<file path="src/rtl/sprite_compositor.sv">
// sprite_compositor: two-stage RGB332 compositor of one background layer and
// NUM_SPR sprite layers. Stage A issues the background and sprite ROM
// addresses and latches the hit flags. Stage B picks the winning pixel from
// the returned ROM bytes. Sprite registers are double-buffered and are copied
// from pending to active at the frame tick.
// Optional feature macro: COLLISION_EN (per-frame sprite-0 collision flags).
module sprite_compositor #(
    parameter int unsigned NUM_SPR    = 4,
    parameter int unsigned SPR_W      = 16,
    parameter int unsigned SPR_H      = 16,
    parameter int unsigned SPR_FRAMES = 2,
    parameter int unsigned SPR_AW     = 9,
    parameter int unsigned FRM_W      = 1,
    parameter logic [7:0]  TRANSP_KEY = 8'hE3,
    parameter int unsigned TICK_LINE  = 480
) (
    input  logic                      clk,
    input  logic                      rst_n,
    input  logic                      pix_ce,
    input  logic [9:0]                x_ptr,
    input  logic [9:0]                y_ptr,
    input  logic                      valid_in,
    input  logic                      wr_en,
    input  logic [2:0]                wr_idx,
    input  logic [9:0]                wr_x,
    input  logic [9:0]                wr_y,
    input  logic [FRM_W-1:0]          wr_frame,
    input  logic                      wr_vis,
    output logic [15:0]               bg_addr,
    input  logic [7:0]                bg_data,
    output logic [NUM_SPR*SPR_AW-1:0] spr_addr,
    input  logic [NUM_SPR*8-1:0]      spr_data,
    output logic [7:0]                rgb,
    output logic                      valid_out,
    output logic                      frame_tick,
    output logic [NUM_SPR-1:0]        collide
);

    localparam int unsigned XW = $clog2(SPR_W);
    localparam int unsigned YW = $clog2(SPR_H);
    // frame index wraps within the frames actually stored in a sprite ROM
    localparam logic [FRM_W-1:0] FRM_MASK = FRM_W'(SPR_FRAMES - 1);

    logic [9:0]                r_pend_x     [NUM_SPR];
    logic [9:0]                r_pend_y     [NUM_SPR];
    logic [FRM_W-1:0]          r_pend_frame [NUM_SPR];
    logic                      r_pend_vis   [NUM_SPR];
    logic [9:0]                r_act_x      [NUM_SPR];
    logic [9:0]                r_act_y      [NUM_SPR];
    logic [FRM_W-1:0]          r_act_frame  [NUM_SPR];
    logic                      r_act_vis    [NUM_SPR];

    logic [NUM_SPR-1:0]        w_wr_sel;
    logic                      w_tick;
    logic [10:0]               w_dx [NUM_SPR];
    logic [10:0]               w_dy [NUM_SPR];
    logic [NUM_SPR-1:0]        w_hit;
    logic [NUM_SPR*SPR_AW-1:0] w_spr_addr;

    logic [NUM_SPR-1:0]        r_hit_a;
    logic                      r_valid_a;
    logic [NUM_SPR-1:0]        w_opaque;
    logic [7:0]                w_pix;

    // Frame tick detection and per-sprite write decode (out-of-range index selects nothing)
    always_comb begin
        w_tick = pix_ce && (x_ptr == '0) && (y_ptr == 10'(TICK_LINE));
        for (int unsigned i = 0; i < NUM_SPR; i++) begin
            w_wr_sel[i] = wr_en && (32'(wr_idx) == i);
        end
    end

    // Pending sprite registers: host writes land here on any clk
    always_ff @(posedge clk or negedge rst_n) begin
        if (!rst_n) begin
            for (int unsigned i = 0; i < NUM_SPR; i++) begin
                r_pend_x[i]     <= '0;
                r_pend_y[i]     <= '0;
                r_pend_frame[i] <= '0;
                r_pend_vis[i]   <= 1'b0;
            end
        end else begin
            for (int unsigned i = 0; i < NUM_SPR; i++) begin
                if (w_wr_sel[i]) begin
                    r_pend_x[i]     <= wr_x;
                    r_pend_y[i]     <= wr_y;
                    r_pend_frame[i] <= wr_frame;
                    r_pend_vis[i]   <= wr_vis;
                end
            end
        end
    end

    // Active sprite registers: copied at the tick, a same-clk write goes straight through
    always_ff @(posedge clk or negedge rst_n) begin
        if (!rst_n) begin
            for (int unsigned i = 0; i < NUM_SPR; i++) begin
                r_act_x[i]     <= '0;
                r_act_y[i]     <= '0;
                r_act_frame[i] <= '0;
                r_act_vis[i]   <= 1'b0;
            end
        end else if (w_tick) begin
            for (int unsigned i = 0; i < NUM_SPR; i++) begin
                r_act_x[i]     <= w_wr_sel[i] ? wr_x     : r_pend_x[i];
                r_act_y[i]     <= w_wr_sel[i] ? wr_y     : r_pend_y[i];
                r_act_frame[i] <= w_wr_sel[i] ? wr_frame : r_pend_frame[i];
                r_act_vis[i]   <= w_wr_sel[i] ? wr_vis   : r_pend_vis[i];
            end
        end
    end

    // Stage A combinational: sprite-relative offsets, hit test (no wrap) and ROM addresses
    always_comb begin
        w_hit      = '0;
        w_spr_addr = '0;
        for (int unsigned i = 0; i < NUM_SPR; i++) begin
            w_dx[i]  = {1'b0, x_ptr} - {1'b0, r_act_x[i]};
            w_dy[i]  = {1'b0, y_ptr} - {1'b0, r_act_y[i]};
            w_hit[i] = r_act_vis[i]
                       && (x_ptr >= r_act_x[i]) && (w_dx[i] < 11'(SPR_W))
                       && (y_ptr >= r_act_y[i]) && (w_dy[i] < 11'(SPR_H));
            w_spr_addr[i*SPR_AW +: SPR_AW] = {r_act_frame[i] & FRM_MASK,
                                              w_dy[i][YW-1:0], w_dx[i][XW-1:0]};
        end
    end

    // Stage A registers: ROM addresses with hit flags and valid carried alongside
    always_ff @(posedge clk or negedge rst_n) begin
        if (!rst_n) begin
            bg_addr   <= '0;
            spr_addr  <= '0;
            r_hit_a   <= '0;
            r_valid_a <= 1'b0;
        end else if (pix_ce) begin
            bg_addr   <= {y_ptr[8:1], x_ptr[9:2]};
            spr_addr  <= w_spr_addr;
            r_hit_a   <= w_hit;
            r_valid_a <= valid_in;
        end
    end

    // Stage B combinational: opacity per layer, lowest-index opaque sprite wins over background
    always_comb begin
        w_opaque = '0;
        for (int unsigned i = 0; i < NUM_SPR; i++) begin
            w_opaque[i] = r_hit_a[i] && (spr_data[i*8 +: 8] != TRANSP_KEY);
        end
        w_pix = bg_data;
        for (int unsigned k = 0; k < NUM_SPR; k++) begin
            if (w_opaque[NUM_SPR-1-k]) begin
                w_pix = spr_data[(NUM_SPR-1-k)*8 +: 8];
            end
        end
    end

    // Stage B registers: composited pixel, blanked outside the visible area
    always_ff @(posedge clk or negedge rst_n) begin
        if (!rst_n) begin
            rgb       <= '0;
            valid_out <= 1'b0;
        end else if (pix_ce) begin
            rgb       <= r_valid_a ? w_pix : '0;
            valid_out <= r_valid_a;
        end
    end

    // Frame tick pulse, one clk wide
    always_ff @(posedge clk or negedge rst_n) begin
        if (!rst_n) begin
            frame_tick <= 1'b0;
        end else begin
            frame_tick <= w_tick;
        end
    end

`ifdef COLLISION_EN
    logic [NUM_SPR-1:0] r_pend_col;
    logic [NUM_SPR-1:0] w_col;

    // Collision of sprite 0 with each other opaque sprite at a visible pixel
    always_comb begin
        w_col = '0;
        for (int unsigned i = 1; i < NUM_SPR; i++) begin
            w_col[i] = r_valid_a && w_opaque[0] && w_opaque[i];
        end
    end

    // Per-frame accumulation; a hit on the tick clk belongs to the new frame
    always_ff @(posedge clk or negedge rst_n) begin
        if (!rst_n) begin
            r_pend_col <= '0;
            collide    <= '0;
        end else if (pix_ce) begin
            if (w_tick) begin
                collide    <= r_pend_col;
                r_pend_col <= w_col;
            end else begin
                r_pend_col <= r_pend_col | w_col;
            end
        end
    end
`else
    assign collide = '0;
`endif

endmodule

</file>
<file path="config.mk">
export PLATFORM = asap7
export DESIGN_NAME = sprite_compositor
export DESIGN_NICKNAME = d
export VERILOG_FILES = /design/src/rtl/sprite_compositor.sv
export SDC_FILE = /design/constraint.sdc
export NUM_CORES = 1
export LEC_CHECK = 0
export BUFFER_PORTS_ARGS = -buffer_cell BUFx2_ASAP7_75t_R
export CORE_UTILIZATION = 25
export CORNER = TC
export CTS_BUF_LIST = BUFx2_ASAP7_75t_R BUFx4_ASAP7_75t_R BUFx8_ASAP7_75t_R
export DETAILED_ROUTE_END_ITERATION = 12
export SLEW_MARGIN = 0
export SYNTH_ARGS = -nofsm -noshare
export SYNTH_HDL_FRONTEND = slang
export SYNTH_SLANG_ARGS = --single-unit
</file>
<file path="constraint.sdc">
# times in ps, capacitances in fF
create_clock -name clk -period 1000 [get_ports clk]
set_input_delay 50 -clock clk [delete_from_list [all_inputs] [get_ports clk]]
set_output_delay 50 -clock clk [all_outputs]
set_load 10 [all_outputs]
</file>
==> Word level (Yosys, flattened, before mapping) <==
Index checks and enable logic that the tools add are counted.
{ "classes": {"add_sub_neg": 8, "magnitude_cmp": 16, "eq_ne": 8, "mux": 21, "n_reduce_logical": 28} }
{ "ops": {"columns": ["op", "count"], "rows": [
  ["$lt 11x5->1 const B", 8],
  ["$sub 10x10->11", 8],
  ["$ge 10x10->1", 8],
  ["$mux 10", 8],
  ["$mux 8", 5],
  ["$ne 8x8->1 const B", 4],
  ["$logic_and 1x1->1", 26],
  ["$eq 10x9->1 const B", 1],
  ["$logic_not 10->1", 1],
  ["$mux 1", 8],
  ["$eq 3x2->1 const B", 2],
  ["$eq 3x1->1 const B", 1],
  ["$logic_not 3->1", 1]
]} }
{ "totals": {"ff_bits": 243, "inputBits": 90, "out_inout_bits": 66, "word_cells": 120} }

==> Longest topological paths before layout <==
Gate-level depths: netlist of the first run.
{ "logic_depth": {"word_depth": 7, "mapped_depth": 16, "depth_no_buf": 14} }

==> Worst setup path after synthesis of the first run <==
OpenSTA, ideal clock, no wires.
{ "synth_timing": {"kind": "input-to-reg", "startpoint": "input port x_ptr[2]", "endpoint": "register r_hit_a[1]", "t_arrival_ps": 491.2, "required_ps": 978.1, "setup_slack_ps": 486.8, "cell_stages": 15, "cell_sequence": "BUFx4f -> BUFx4f -> OA22x2 -> OA221x2 -> OR4x1 -> MAJx2 -> MAJx2 -> MAJx2 -> AO21x1 -> FAx1 -> AND5x1 -> AND5x1 -> AND4x1 -> OA211x2 -> AO32x1"} }
{ "synth_via": {"elab_chain_cells": 5, "word_cells_on_any_way": 7, "classes_between": "1 x add/sub; 2 x order compare; 4 x reduce/logical"} }
{ "synth_rtl": {"columns": ["item", "line", "source"], "rows": [
  ["from (decl)", "20", "input logic [9:0] x_ptr,"],
  ["$sub 10x10->11 or $ge 10x10->1 (tied branches)", "118, 121", null],
  ["$lt 11x5->1 or $logic_and 1x1->1 (tied branches)", "121", "&& (x_ptr >= r_act_x[i]) && (w_dx[i] < 11'(SPR_W))"],
  ["$logic_and 1x1->1 (*)", "121", null],
  ["$logic_and 1x1->1 (*) (2 in series)", "122", "&& (y_ptr >= r_act_y[i]) && (w_dy[i] < 11'(SPR_H));"],
  ["to (signal assigned)", "138", "r_hit_a <= w_hit;"],
  ["to (decl)", "60", "logic [NUM_SPR-1:0] r_hit_a;"]
]} }
Every way passes the cells marked *; elsewhere a longest branch is shown, timed or not.
A chain may end at the register's enable or synchronous reset.

==> Final worst setup path of the first run <==
{ "layout_timing": {"startpoint": "register r_act_x[24] (netlist name)", "endpoint": "register r_hit_a[1]"} }
{ "layout_via": {"elab_chain_cells": 5, "word_cells_on_any_way": 7, "classes_between": "1 x add/sub; 2 x order compare; 4 x reduce/logical"} }
{ "layout_rtl": {"columns": ["item", "line", "source"], "rows": [
  ["from (decl)", "48", "logic [9:0] r_act_x [NUM_SPR];"],
  ["from (signal, indexed assignment)", "105", "r_act_x[i] <= w_wr_sel[i] ? wr_x : r_pend_x[i];"],
  ["$sub 10x10->11 or $ge 10x10->1 (tied branches)", "118, 121", null],
  ["$lt 11x5->1 or $logic_and 1x1->1 (tied branches)", "121", null],
  ["$logic_and 1x1->1 (*)", "121", null],
  ["$logic_and 1x1->1 (*) (2 in series)", "122", null]
]} }
Marks and branches as above.

==> flow_summary.ini, run 1 <==
[logic_synthesis]
synth_async_reset_ratio_pct = 100
ys_warn_count = 1
yosys.cell_types.count = 42
mappedNetlistArea_sq_um = 217
synthCells = 1480
synth_ff_type = DFFASRHQNx1_ASAP7_75t_R
avgSynthCellArea_sq_um = 0.147
yosysSeqAreaShare_pct = 42.5
postSynthRegisterBits = 243

[pwr]
switching_share_of_total_power_pct = 30.4
sequential_power_share_pct = 42.6
power.internal_mw = 0.479
clock_power_share_pct = 33.3
max-vdd-ir-drop_v = 0.000826
net-switching-power_mw = 0.209
p_leak_nw = 181
power_per_cell_area_nw_per_um2 = 2760
p_comb_share_pct = 24.1

[detailed_routing]
route.vias.total = 14852
detailedRoute.firstIterationViolations = 318
route.detailed.drc = 0
wl_mm = 5.10
wl_m2_mm = 2.11
wl_m4_microns = 434
final_antenna_net_count = 0
drt_pass1_iterations = 4
vias_per_cell = 6.97
routedWlPerCell_microns = 2.39
wl_m3_mm = 2.38

[floorplanning]
num_rows = 108
core_region_area_sq_um = 858
initial_utilization_pct = 25.3
chipHeight_microns = 31.5
floorplan.io_pins = 156
design.die.area_sq_um = 990
floorplan.die.width_microns = 31.5

[clock_network]
cts_root_buffer = BUFx8_ASAP7_75t_R
cts_tree = built
cts_sinks = 243
holdBufCountCts = 35
h-tree-depth = 1
ctsLongestPathBuffers = 3
clk_pin_slew_ps = 16
tritoncts.num_buffers = 28
worstSkewPairLatency_ps = 87
post-cts-setup-buffers = 0

[sta]
final_worst_clock_skew_ps = 6.62
setup_tns_ps = 0
timing.final.crit_share_pct = 53.6
max_slew.worst_pin.slew_ps = 242
final_max_slew_viol_count = 0
final-setup-viol-count = 0
grt_setup_unrepaired = no
finalHoldViolCount = 0
max_slew_margin_pct = 24.3
finalWorstPathRequiredPeriod_ps = 536
clock.fmax_mhz = 1870

[finish]
drive_gt1_share_pct = 37.2
num_antenna_cells = 0
highest_count_cells_in_the_layout_ignoring_fill_and_taps = 243 x DFFASRHQNx1_ASAP7_75t_R, 243 x TIEHIx1_ASAP7_75t_R, 190 x BUFx2_ASAP7_75t_R
finalInstanceArea_sq_um = 249
nets = 1948
syn_to_final_growth_pct = 14.9

[critical_path]
critical_path.endpoint_type = flip-flop
critical_path_class = reg -> reg
worst_ep_arrival_time_ps = 605
crit_fanout = 6
critical_path_required_ps = 1069
cp-start-kind = flip-flop

[global_route]
grt_max_degree = 115
wire_length_of_the_first_global_routing_pass_mm = 7.67
number_of_global_route_vias_before_repair = 13247
track_usage_pct = 6.05
grt_overflow_total = 0

[run_status]
run_status = complete, no violations

[place]
dpl-instance-area_sq_um = 239
gpl.final_weighted_congestion = 0.575
port_buffers = 151
post_detail_place_hpwl_mm = 3.75

[hold_path]
hold_path_class = in -> reg

[run]
drv.max_cap_violation_count = 0
## per-stage QoR
step,hold slack (ps),setup WS [ps],utilization [%],power (mW),std cells
global route,1.04,453,29.1,0.711,2132
CTS,0.249,465,29.0,0.693,2131
global placement,56.9,425,27.9,0.461,2050
detailed placement,57.0,427,27.9,0.462,2050
finish,6.72,464,29.1,0.689,2132
floorplan,28.8,487,-,0.430,1725
## cell usage after synthesis (6+ instances only)
master | n | share of area, %
AO221x1_ASAP7_75t_R | 21 | 1.4
BUFx2_ASAP7_75t_R | 83 | 2.8
OA22x2_ASAP7_75t_R | 7 | 0.47
AND3x1_ASAP7_75t_R | 13 | 0.52
OA211x2_ASAP7_75t_R | 30 | 1.6
AO22x1_ASAP7_75t_R | 6 | 0.36
NAND2x1_ASAP7_75t_R | 112 | 4.5
MAJx2_ASAP7_75t_R | 54 | 3.3
NOR2x1_ASAP7_75t_R | 126 | 5.1
FAx1_ASAP7_75t_R | 13 | 1.2
XOR2x2_ASAP7_75t_R | 34 | 2.5
OA31x2_ASAP7_75t_R | 8 | 0.81
OAI21x1_ASAP7_75t_R | 7 | 0.38
DFFASRHQNx1_ASAP7_75t_R | 243 | 42
OA21x2_ASAP7_75t_R | 121 | 5.7
OR5x1_ASAP7_75t_R | 10 | 0.54
OAI22x1_ASAP7_75t_R | 9 | 0.60
INVx1_ASAP7_75t_R | 104 | 2.1
XNOR2x2_ASAP7_75t_R | 79 | 5.8
AND4x1_ASAP7_75t_R | 16 | 0.75
AND2x2_ASAP7_75t_R | 59 | 2.4
AOI21x1_ASAP7_75t_R | 14 | 0.75
OR4x1_ASAP7_75t_R | 16 | 0.75
OR3x1_ASAP7_75t_R | 10 | 0.40
AND5x1_ASAP7_75t_R | 10 | 0.54
OR2x2_ASAP7_75t_R | 46 | 1.9
AO21x1_ASAP7_75t_R | 178 | 7.2
BUFx3_ASAP7_75t_R | 18 | 0.73
## registers in the layout, indices dropped and copies added, names as in the netlist
name and cells:
frame_tick 1, r_valid_a 1, r_pend_frame 4, r_act_x 40, bg_addr 16, r_pend_vis 4, r_act_vis 4, r_pend_y 40
r_act_y 40, r_pend_x 40, rgb 8, r_act_frame 4, valid_out 1, r_hit_a 4, spr_addr 36
## critical path: stages, from the launching register on
cell and delay (ps):
DFFASRHQNx1_ASAP7_75t_R 79, OR2x2_ASAP7_75t_R 36, OA211x2_ASAP7_75t_R 37, OR4x1_ASAP7_75t_R 45
MAJx2_ASAP7_75t_R 33, MAJx2_ASAP7_75t_R 31, MAJx2_ASAP7_75t_R 29, AO21x1_ASAP7_75t_R 24
FAx1_ASAP7_75t_R 34, AND5x1_ASAP7_75t_R 45, AND5x1_ASAP7_75t_R 42, AND4x1_ASAP7_75t_R 30
OA211x2_ASAP7_75t_R 26, AO32x1_ASAP7_75t_R 23
## kinds of logic (layout without fill, tap and decap cells)
kind of cell / count (synthesis) / after routing / synth area share (%)
and+or+nand+nor: 422 / 422 / 17.6
AOI/OAI and AO/OA: 420 / 420 / 20.9
DFF: 243 / 243 / 42.5
buffers and inverters: 211 / 347 / 5.96
xor gates and xnor gates: 115 / 115 / 8.51
adders and majority gates: 67 / 67 / 4.49
other: 2 / 247 / 0.0403
## area by class of cell
type | count | area [sq um]
Timing Repair Buffer | 197 | 15.2
Fill cell | 3889 | 609
Clock buffer | 43 | 6.81
Multi-Input combinational cell | 1024 | 112
Tap cell | 271 | 7.90
Inverter | 104 | 4.55
Clock inverter | 3 | 0.204
Sequential cell | 243 | 92.1
Tie cell | 247 | 10.8
## per-layer routing
layer  global-route usage [%]  part of all wire [%]  up-vias
M7                          0                     0        -
M6                          0                 0.098        0
M5                       1.53                   3.4        2
M4                       1.58                   8.5      136
M3                       11.6                    47      761
M2                       15.0                    41     8504
M1                          -                     -     5449
## path summary, 6_finish.rpt
kind	slack, ps	to	from	cells after the start
setup / recovery	464	r_hit_a[1]	r_act_x[24]	13
hold / removal	7	rgb[3]	spr_data[3]	4
setup reg to reg	464	r_hit_a[1]	r_act_x[24]	13
hold reg to reg	56	rgb[1]	rgb[1]	1
max in group asynchronous	855	r_pend_x[17]	rst_n	5
min in group asynchronous	9	r_pend_y[37]	rst_n	4
## power groups by stage
stage	clock network (mW)	logic [mW]	registers, mW
after floorplan	0	0.132	0.298
after global placement	0	0.162	0.299
after detailed placement	0	0.163	0.299
after CTS	0.234	0.166	0.293
after global routing	0.243	0.174	0.294
final	0.229	0.166	0.293
Note: power is estimated with default switching activity, not from simulation.
==> run 2: changes to the inputs <==
Settings changed: ABC_AREA set to 1.
Clock period 1000 ps to 445 ps, I/O delays scaled along.
==> run 2 against run 1 <==
Against the previous run: sequential share of layout area shrank 0.94 points; cell count grew 8.8%; critical endpoint unchanged; register-to-register slack lost 450 ps; clock power grew 150%; total power grew 130%; non-clock buffer count grew 108; clock skew shrank 1.2 ps; sequential power grew 120%; largest cell class unchanged; wire length shrank 1.0%; final area grew 2.6%; critical path type unchanged; global-route usage grew 0.16 points.
==> flow_summary.ini, run 2 <==
[logic_synthesis]
synth_ff_type = DFFASRHQNx1_ASAP7_75t_R
yosys.cell_types.count = 38
synth_async_reset_ratio_pct = 100
synthCells = 1528
mappedNetlistArea_sq_um = 214
postSynthRegisterBits = 243
synthMostInstantiatedCell = NOR2x1_ASAP7_75t_R
synth_area_leader_cell = DFFASRHQNx1_ASAP7_75t_R
yosys-top-cells-area = DFFASRHQNx1_ASAP7_75t_R 43%, NOR2x1_ASAP7_75t_R 12%, AO21x1_ASAP7_75t_R 9.7%, XOR2x2_ASAP7_75t_R 4.3%, NAND2x1_ASAP7_75t_R 4.2%
yosysSeqAreaShare_pct = 43.0
synthDominantCellAreaShare_pct = 43.0
ys_top_cells_by_count = 293 x NOR2x1_ASAP7_75t_R, 243 x DFFASRHQNx1_ASAP7_75t_R, 237 x AO21x1_ASAP7_75t_R, 137 x INVx1_ASAP7_75t_R, 104 x NAND2x1_ASAP7_75t_R
ys_warn_count = 1
avgSynthCellArea_sq_um = 0.140

[clock_network]
worstSkewPairLatency_ps = 82
clk_pin_slew_ps = 15
cts_root_buffer = BUFx8_ASAP7_75t_R
ctsLongestPathBuffers = 3
cts_sinks = 243
cts_tree = built
tritoncts.num_buffers = 34
h-tree-depth = 2

[critical_path]
critical_path.startpoint = r_act_x[21]
timing.reg2reg.worst_path_depth = 18
cp-start-kind = flip-flop
critical_path_class = reg -> reg
crit-reg2reg-launch = r_act_x[21]
cpMaxStageDelayCell = DFFASRHQNx1_ASAP7_75t_R
cp_slowest_stage_delay_ps = 73
crit_path_frequent_cell = OAI21x1_ASAP7_75t_R
worst_ep_arrival_time_ps = 501
critical_path.endpoint_type = flip-flop
crit_chain = NAND2x1 > NAND2x1 > AOI21x1 > OAI21x1 > AOI21x1 > NOR2x1 > AO221x1 > OA21x2 > FAx1 > AND2x2 > AND2x2 > AND3x1 > OAI21x1 > NOR2x1 > NAND3x1 > NOR3x1 > NAND3x1 > OAI21x1
crit_fanout = 4
critical_path_required_ps = 510

[sta]
grt_setup_unrepaired = yes
final-setup-viol-count = 0
max_slew_margin_pct = 6.58
timing.final.crit_share_pct = 98.0
worst_hold_slack_ps = 4.54
setup_tns_ps = 0
clock.fmax_mhz = 2290
final_max_slew_viol_count = 0
finalHoldViolCount = 0
finalWorstPathRequiredPeriod_ps = 436
final_worst_clock_skew_ps = 5.44
max_slew.worst_pin.slew_ps = 299

[hold_path]
min_from = wr_x[2]
hold_path_class = in -> reg
holdPathStages = 4

[pwr]
power_per_cell_area_nw_per_um2 = 6250
overall_power_after_layout_mw = 1.60
max-vdd-ir-drop_v = 0.00176
p_leak_nw = 184

[global_route]
number_of_global_route_vias_before_repair = 13621
wire_length_of_the_first_global_routing_pass_mm = 7.67
grt_max_degree = 125
grt_overflow_total = 0
track_usage_pct = 6.21

[detailed_routing]
vias_per_cell = 6.38
drt_pass1_iterations = 4
route.vias.total = 14809
wl_m3_mm = 2.34
wl_mm = 5.05
detailedRoute.firstIterationViolations = 326
routedWlPerCell_microns = 2.18
route.detailed.drc = 0
highest_layer = M5
wl_m2_mm = 2.12
final_antenna_net_count = 0
wl_m4_microns = 442

[floorplanning]
core_region_area_sq_um = 852
floorplan.io_pins = 156
chipHeight_microns = 31.3
initial_utilization_pct = 25.1
floorplan.die.width_microns = 31.3
design.die.area_sq_um = 978
num_rows = 108

[finish]
finalInstanceArea_sq_um = 256
nets = 2133
num_antenna_cells = 0
post_layout_nonfiller_instances = 2320
highest_count_cells_in_the_layout_ignoring_fill_and_taps = 293 x NOR2x1_ASAP7_75t_R, 269 x BUFx2_ASAP7_75t_R, 243 x DFFASRHQNx1_ASAP7_75t_R, 243 x TIEHIx1_ASAP7_75t_R, 237 x AO21x1_ASAP7_75t_R
syn_to_final_growth_pct = 19.5
layout_commonest_cell = NOR2x1_ASAP7_75t_R
drive_gt1_share_pct = 29.5

[place]
gpl.final_weighted_congestion = 0.573
dp.cells = 2148
dpl-instance-area_sq_um = 239
post_detail_place_hpwl_mm = 3.76
port_buffers = 151

[run]
drv.max_cap_violation_count = 0

[run_status]
run_status = complete, no violations
==> run 2: kinds of logic after synthesis <==
logic type / share of synthesized area, %
simple gates: 23.2
flops: 43.0
xor+xnor: 6.37
other cells: 0.0409
compound gates: 19.0
fa+ha+maj: 1.73
buf+inv: 6.69
==> run 2: through the flow <==
stage               util (%)  worst slack [ps]
floorplan                  -              12.2
global placement        28.1              6.23
CTS                     30.0              4.10
global route            30.0             -9.06
finish                  30.0              9.08
detailed placement      28.1              5.01
==> run 2: cell type report <==
type | instances | area [sq um]
Clock buffer | 47 | 7.41
Clock inverter | 8 | 0.539
Fill cell | 3928 | 596
Inverter | 139 | 6.15
Multi-Input combinational cell | 1060 | 108
Sequential cell | 243 | 92.1
Tap cell | 271 | 7.90
Tie cell | 247 | 10.8
Timing Repair Buffer | 305 | 23.3
==> run 2: where the power goes <==
part           switching (mW)  internal (mW)  leakage (nW)  total (mW)
registers              0.0312          0.624          45.3       0.655
clock network           0.243          0.319          10.4       0.562
logic                   0.230          0.151           128       0.381
==> run 2: worst paths after layout <==
check                                to  slack [ps]
max                          r_hit_a[1]           9
min                        r_pend_x[12]           5
max reg2reg                  r_hit_a[1]           9
min reg2reg                 spr_addr[4]          57
max in group asynchronous     valid_out         332
min in group asynchronous   r_act_x[28]           9
==> run 2: routing by layer <==
metal  track usage, %  vias to the layer above
M5               1.28                        0
M6                  0                        0
M2               15.3                     8318
M1                  -                     5620
M4               1.72                      127
M7                  0                        -
M3               12.1                      744
==> run 2: repair_timing <==
action / 4_1_cts / 5_1_grt
setup buffers: 0 / 5
hold buffers: 111 / 1
gates resized for setup: 0 / 2
endpoints found under the setup margin: 0 / 1
endpoints found under the hold margin: 246 / 1
==> run 2: worst max-delay path: cells and delay by family, from the launching register on <==
family | cells | cell delay (ps)
adders and majority gates | 1 | 34
DFF | 1 | 73
and+or+nand+nor | 10 | 176
AOI/OAI and AO/OA | 7 | 132
==> run 3: changes to the inputs <==
Settings changed: CTS_BUF_LIST BUFx2_ASAP7_75t_R BUFx4_ASAP7_75t_R BUFx8_ASAP7_75t_R to BUFx8_ASAP7_75t_R BUFx16f_ASAP7_75t_R.
==> run 3 against run 2 <==
Against the previous run: worst setup slack worse by 5.1 ps; total power is 1.8% lower; non-clock buffer count is 32 higher; global-route usage is 0.11 points lower; combinational power is 3% higher; sequential share of layout area fell by 0.24 points; fmax fell by 1.2%; hold slack worse by 4.5 ps; final area is 0.68% higher; core utilization grew 0.21 points; wire length is 0.97% lower; critical endpoint unchanged; clock skew grew 2.9 ps.
==> flow_summary.ini, run 3 (synthesis gave the netlist of run 2 again) <==
[run_status]
run_status = complete, no violations

[run]
drv.max_cap_violation_count = 0

[critical_path]
crit-reg2reg-launch = r_act_x[22]
cp-start-kind = flip-flop
register_to_register_setup_slack_ps = 4
critical_path_class = reg -> reg
crit_fanout = 4
timing.reg2reg.worst_path_depth = 17
critical_path.startpoint = r_act_x[22]
worst_ep_arrival_time_ps = 504
worstReg2RegEnd = r_hit_a[1]
worst_setup_path_endpoint = r_hit_a[1]
critical_path_required_ps = 507
critical_path.endpoint_type = flip-flop

[floorplanning]
core_region_area_sq_um = 852
design.die.area_sq_um = 978
floorplan.die.width_microns = 31.3
initial_utilization_pct = 25.1
chipHeight_microns = 31.3
num_rows = 108
floorplan.io_pins = 156

[clock_network]
tritoncts.num_buffers = 17
cts_tree = built
cts_root_buffer = BUFx8_ASAP7_75t_R
worstSkewPairLatency_ps = 87
cts_sinks = 243
h-tree-depth = 1
clk_pin_slew_ps = 24
ctsLongestPathBuffers = 3

[sta]
grt_setup_unrepaired = yes
setup_tns_ps = 0
clock.fmax_mhz = 2270
final_max_slew_viol_count = 0
timing.final.crit_share_pct = 99.1
worst_hold_slack_ps = 0.0706
max_slew_margin_pct = 33.2
max_slew.worst_pin.slew_ps = 214
finalHoldViolCount = 0
final-setup-viol-count = 0
finalWorstPathRequiredPeriod_ps = 441
final_worst_clock_skew_ps = 8.37

[detailed_routing]
route.vias.total = 14696
routedWlPerCell_microns = 2.15
detailedRoute.firstIterationViolations = 344
vias_per_cell = 6.32
drt_pass1_iterations = 4
wl_mm = 5.00
route.detailed.drc = 0
final_antenna_net_count = 0

[global_route]
grt_overflow_total = 0
number_of_global_route_vias_before_repair = 13634
grt_max_degree = 125
track_usage_pct = 6.10
wire_length_of_the_first_global_routing_pass_mm = 7.60

[finish]
final_core_util_pct = 30.2
syn_to_final_growth_pct = 20.3
layout_commonest_cell = NOR2x1_ASAP7_75t_R
nets = 2148
num_antenna_cells = 0
finalInstanceArea_sq_um = 258
highest_count_cells_in_the_layout_ignoring_fill_and_taps = 293 x NOR2x1_ASAP7_75t_R, 290 x BUFx2_ASAP7_75t_R, 243 x DFFASRHQNx1_ASAP7_75t_R, 243 x TIEHIx1_ASAP7_75t_R, 237 x AO21x1_ASAP7_75t_R
drive_gt1_share_pct = 29.7

[place]
post_detail_place_hpwl_mm = 3.76
dpl-instance-area_sq_um = 239
port_buffers = 151
gpl.final_weighted_congestion = 0.573

[pwr]
max-vdd-ir-drop_v = 0.00326
overall_power_after_layout_mw = 1.57
p_leak_nw = 186
power_per_cell_area_nw_per_um2 = 6090

[hold_path]
hold_path_class = in -> reg
-- run 3: cell types whose count changed in the layout (fill, tap and decap cells not counted), sizes merged --
| cell | delta |
|---|---|
| BUF | +2 |
| CKINVDC | +3 |
| INV | +1 |
-- run 3: layer usage --
| metal | global-route usage, % | wire length, microns | vias to the layer above |
|---|---|---|---|
| M2 | 15.2 | 2120 | 8277 |
| M5 | 1.05 | 120 | 0 |
| M7 | 0 | 0 | - |
| M3 | 12.3 | 2370 | 681 |
| M6 | 0 | 0 | 0 |
| M1 | - | - | 5642 |
| M4 | 1.18 | 387 | 96 |
-- run 3: cell type report --
class | instances | area [sq um]
Fill cell | 3943 | 594
Clock buffer | 17 | 5.02
Sequential cell | 243 | 92.1
Multi-Input combinational cell | 1060 | 108
Clock inverter | 12 | 1.95
Tap cell | 271 | 7.90
Inverter | 139 | 6.15
Tie cell | 247 | 10.8
Timing Repair Buffer | 337 | 26.1
-- run 3: worst min-delay path by stage --
| stage | from | depth (start not counted) | end |
|---|---|---|---|
| after floorplan | rst_n | 0 | bg_addr[0] |
| after global placement | rst_n | 1 | spr_addr[17] |
| after detailed placement | rst_n | 1 | r_act_frame[2] |
| after CTS | wr_x[6] | 4 | r_pend_x[36] |
| after global routing | wr_x[6] | 4 | r_pend_x[16] |
| final | wr_y[6] | 4 | r_pend_y[16] |
-- run 3: stage by stage --
step	instances	worst slack [ps]
4_1_cts	2320	0.0454
2_1_floorplan	1773	12.2
6_report	2326	3.96
3_3_place_gp	2148	6.23
5_1_grt	2326	-12.8
3_5_place_dp	2148	5.01
-- run 3: where the power goes --
| part | leakage (nW) | switching (mW) | internal, mW |
|---|---|---|---|
| logic | 131 | 0.233 | 0.159 |
| registers | 45.3 | 0.0313 | 0.622 |
| clock network | 9.58 | 0.267 | 0.258 |
| total | 186 | 0.531 | 1.04 |
-- run 3: critical path, cell delays in order (launching register included) --
cell	delay [ps]
DFFASRHQNx1_ASAP7_75t_R	72
AND2x2_ASAP7_75t_R	34
AOI21x1_ASAP7_75t_R	20
OAI21x1_ASAP7_75t_R	16
AOI21x1_ASAP7_75t_R	20
NOR2x1_ASAP7_75t_R	13
AO221x1_ASAP7_75t_R	31
OA21x2_ASAP7_75t_R	20
FAx1_ASAP7_75t_R	34
AND2x2_ASAP7_75t_R	27
AND2x2_ASAP7_75t_R	20
AND3x1_ASAP7_75t_R	27
OAI21x1_ASAP7_75t_R	14
NOR2x1_ASAP7_75t_R	15
NAND3x1_ASAP7_75t_R	13
NOR3x1_ASAP7_75t_R	15
NAND3x1_ASAP7_75t_R	13
OAI21x1_ASAP7_75t_R	13
-- run 3: timing repair --
| item | 4_1_cts | 5_1_grt |
|---|---|---|
| setup buffers | 2 | 5 |
| gates resized for setup | 0 | 2 |
| setup endpoints to repair | 1 | 2 |
| endpoints found under the hold margin | 252 | 0 |
| hold buffers | 141 | 0 |
| pin swaps | 0 | 2 |
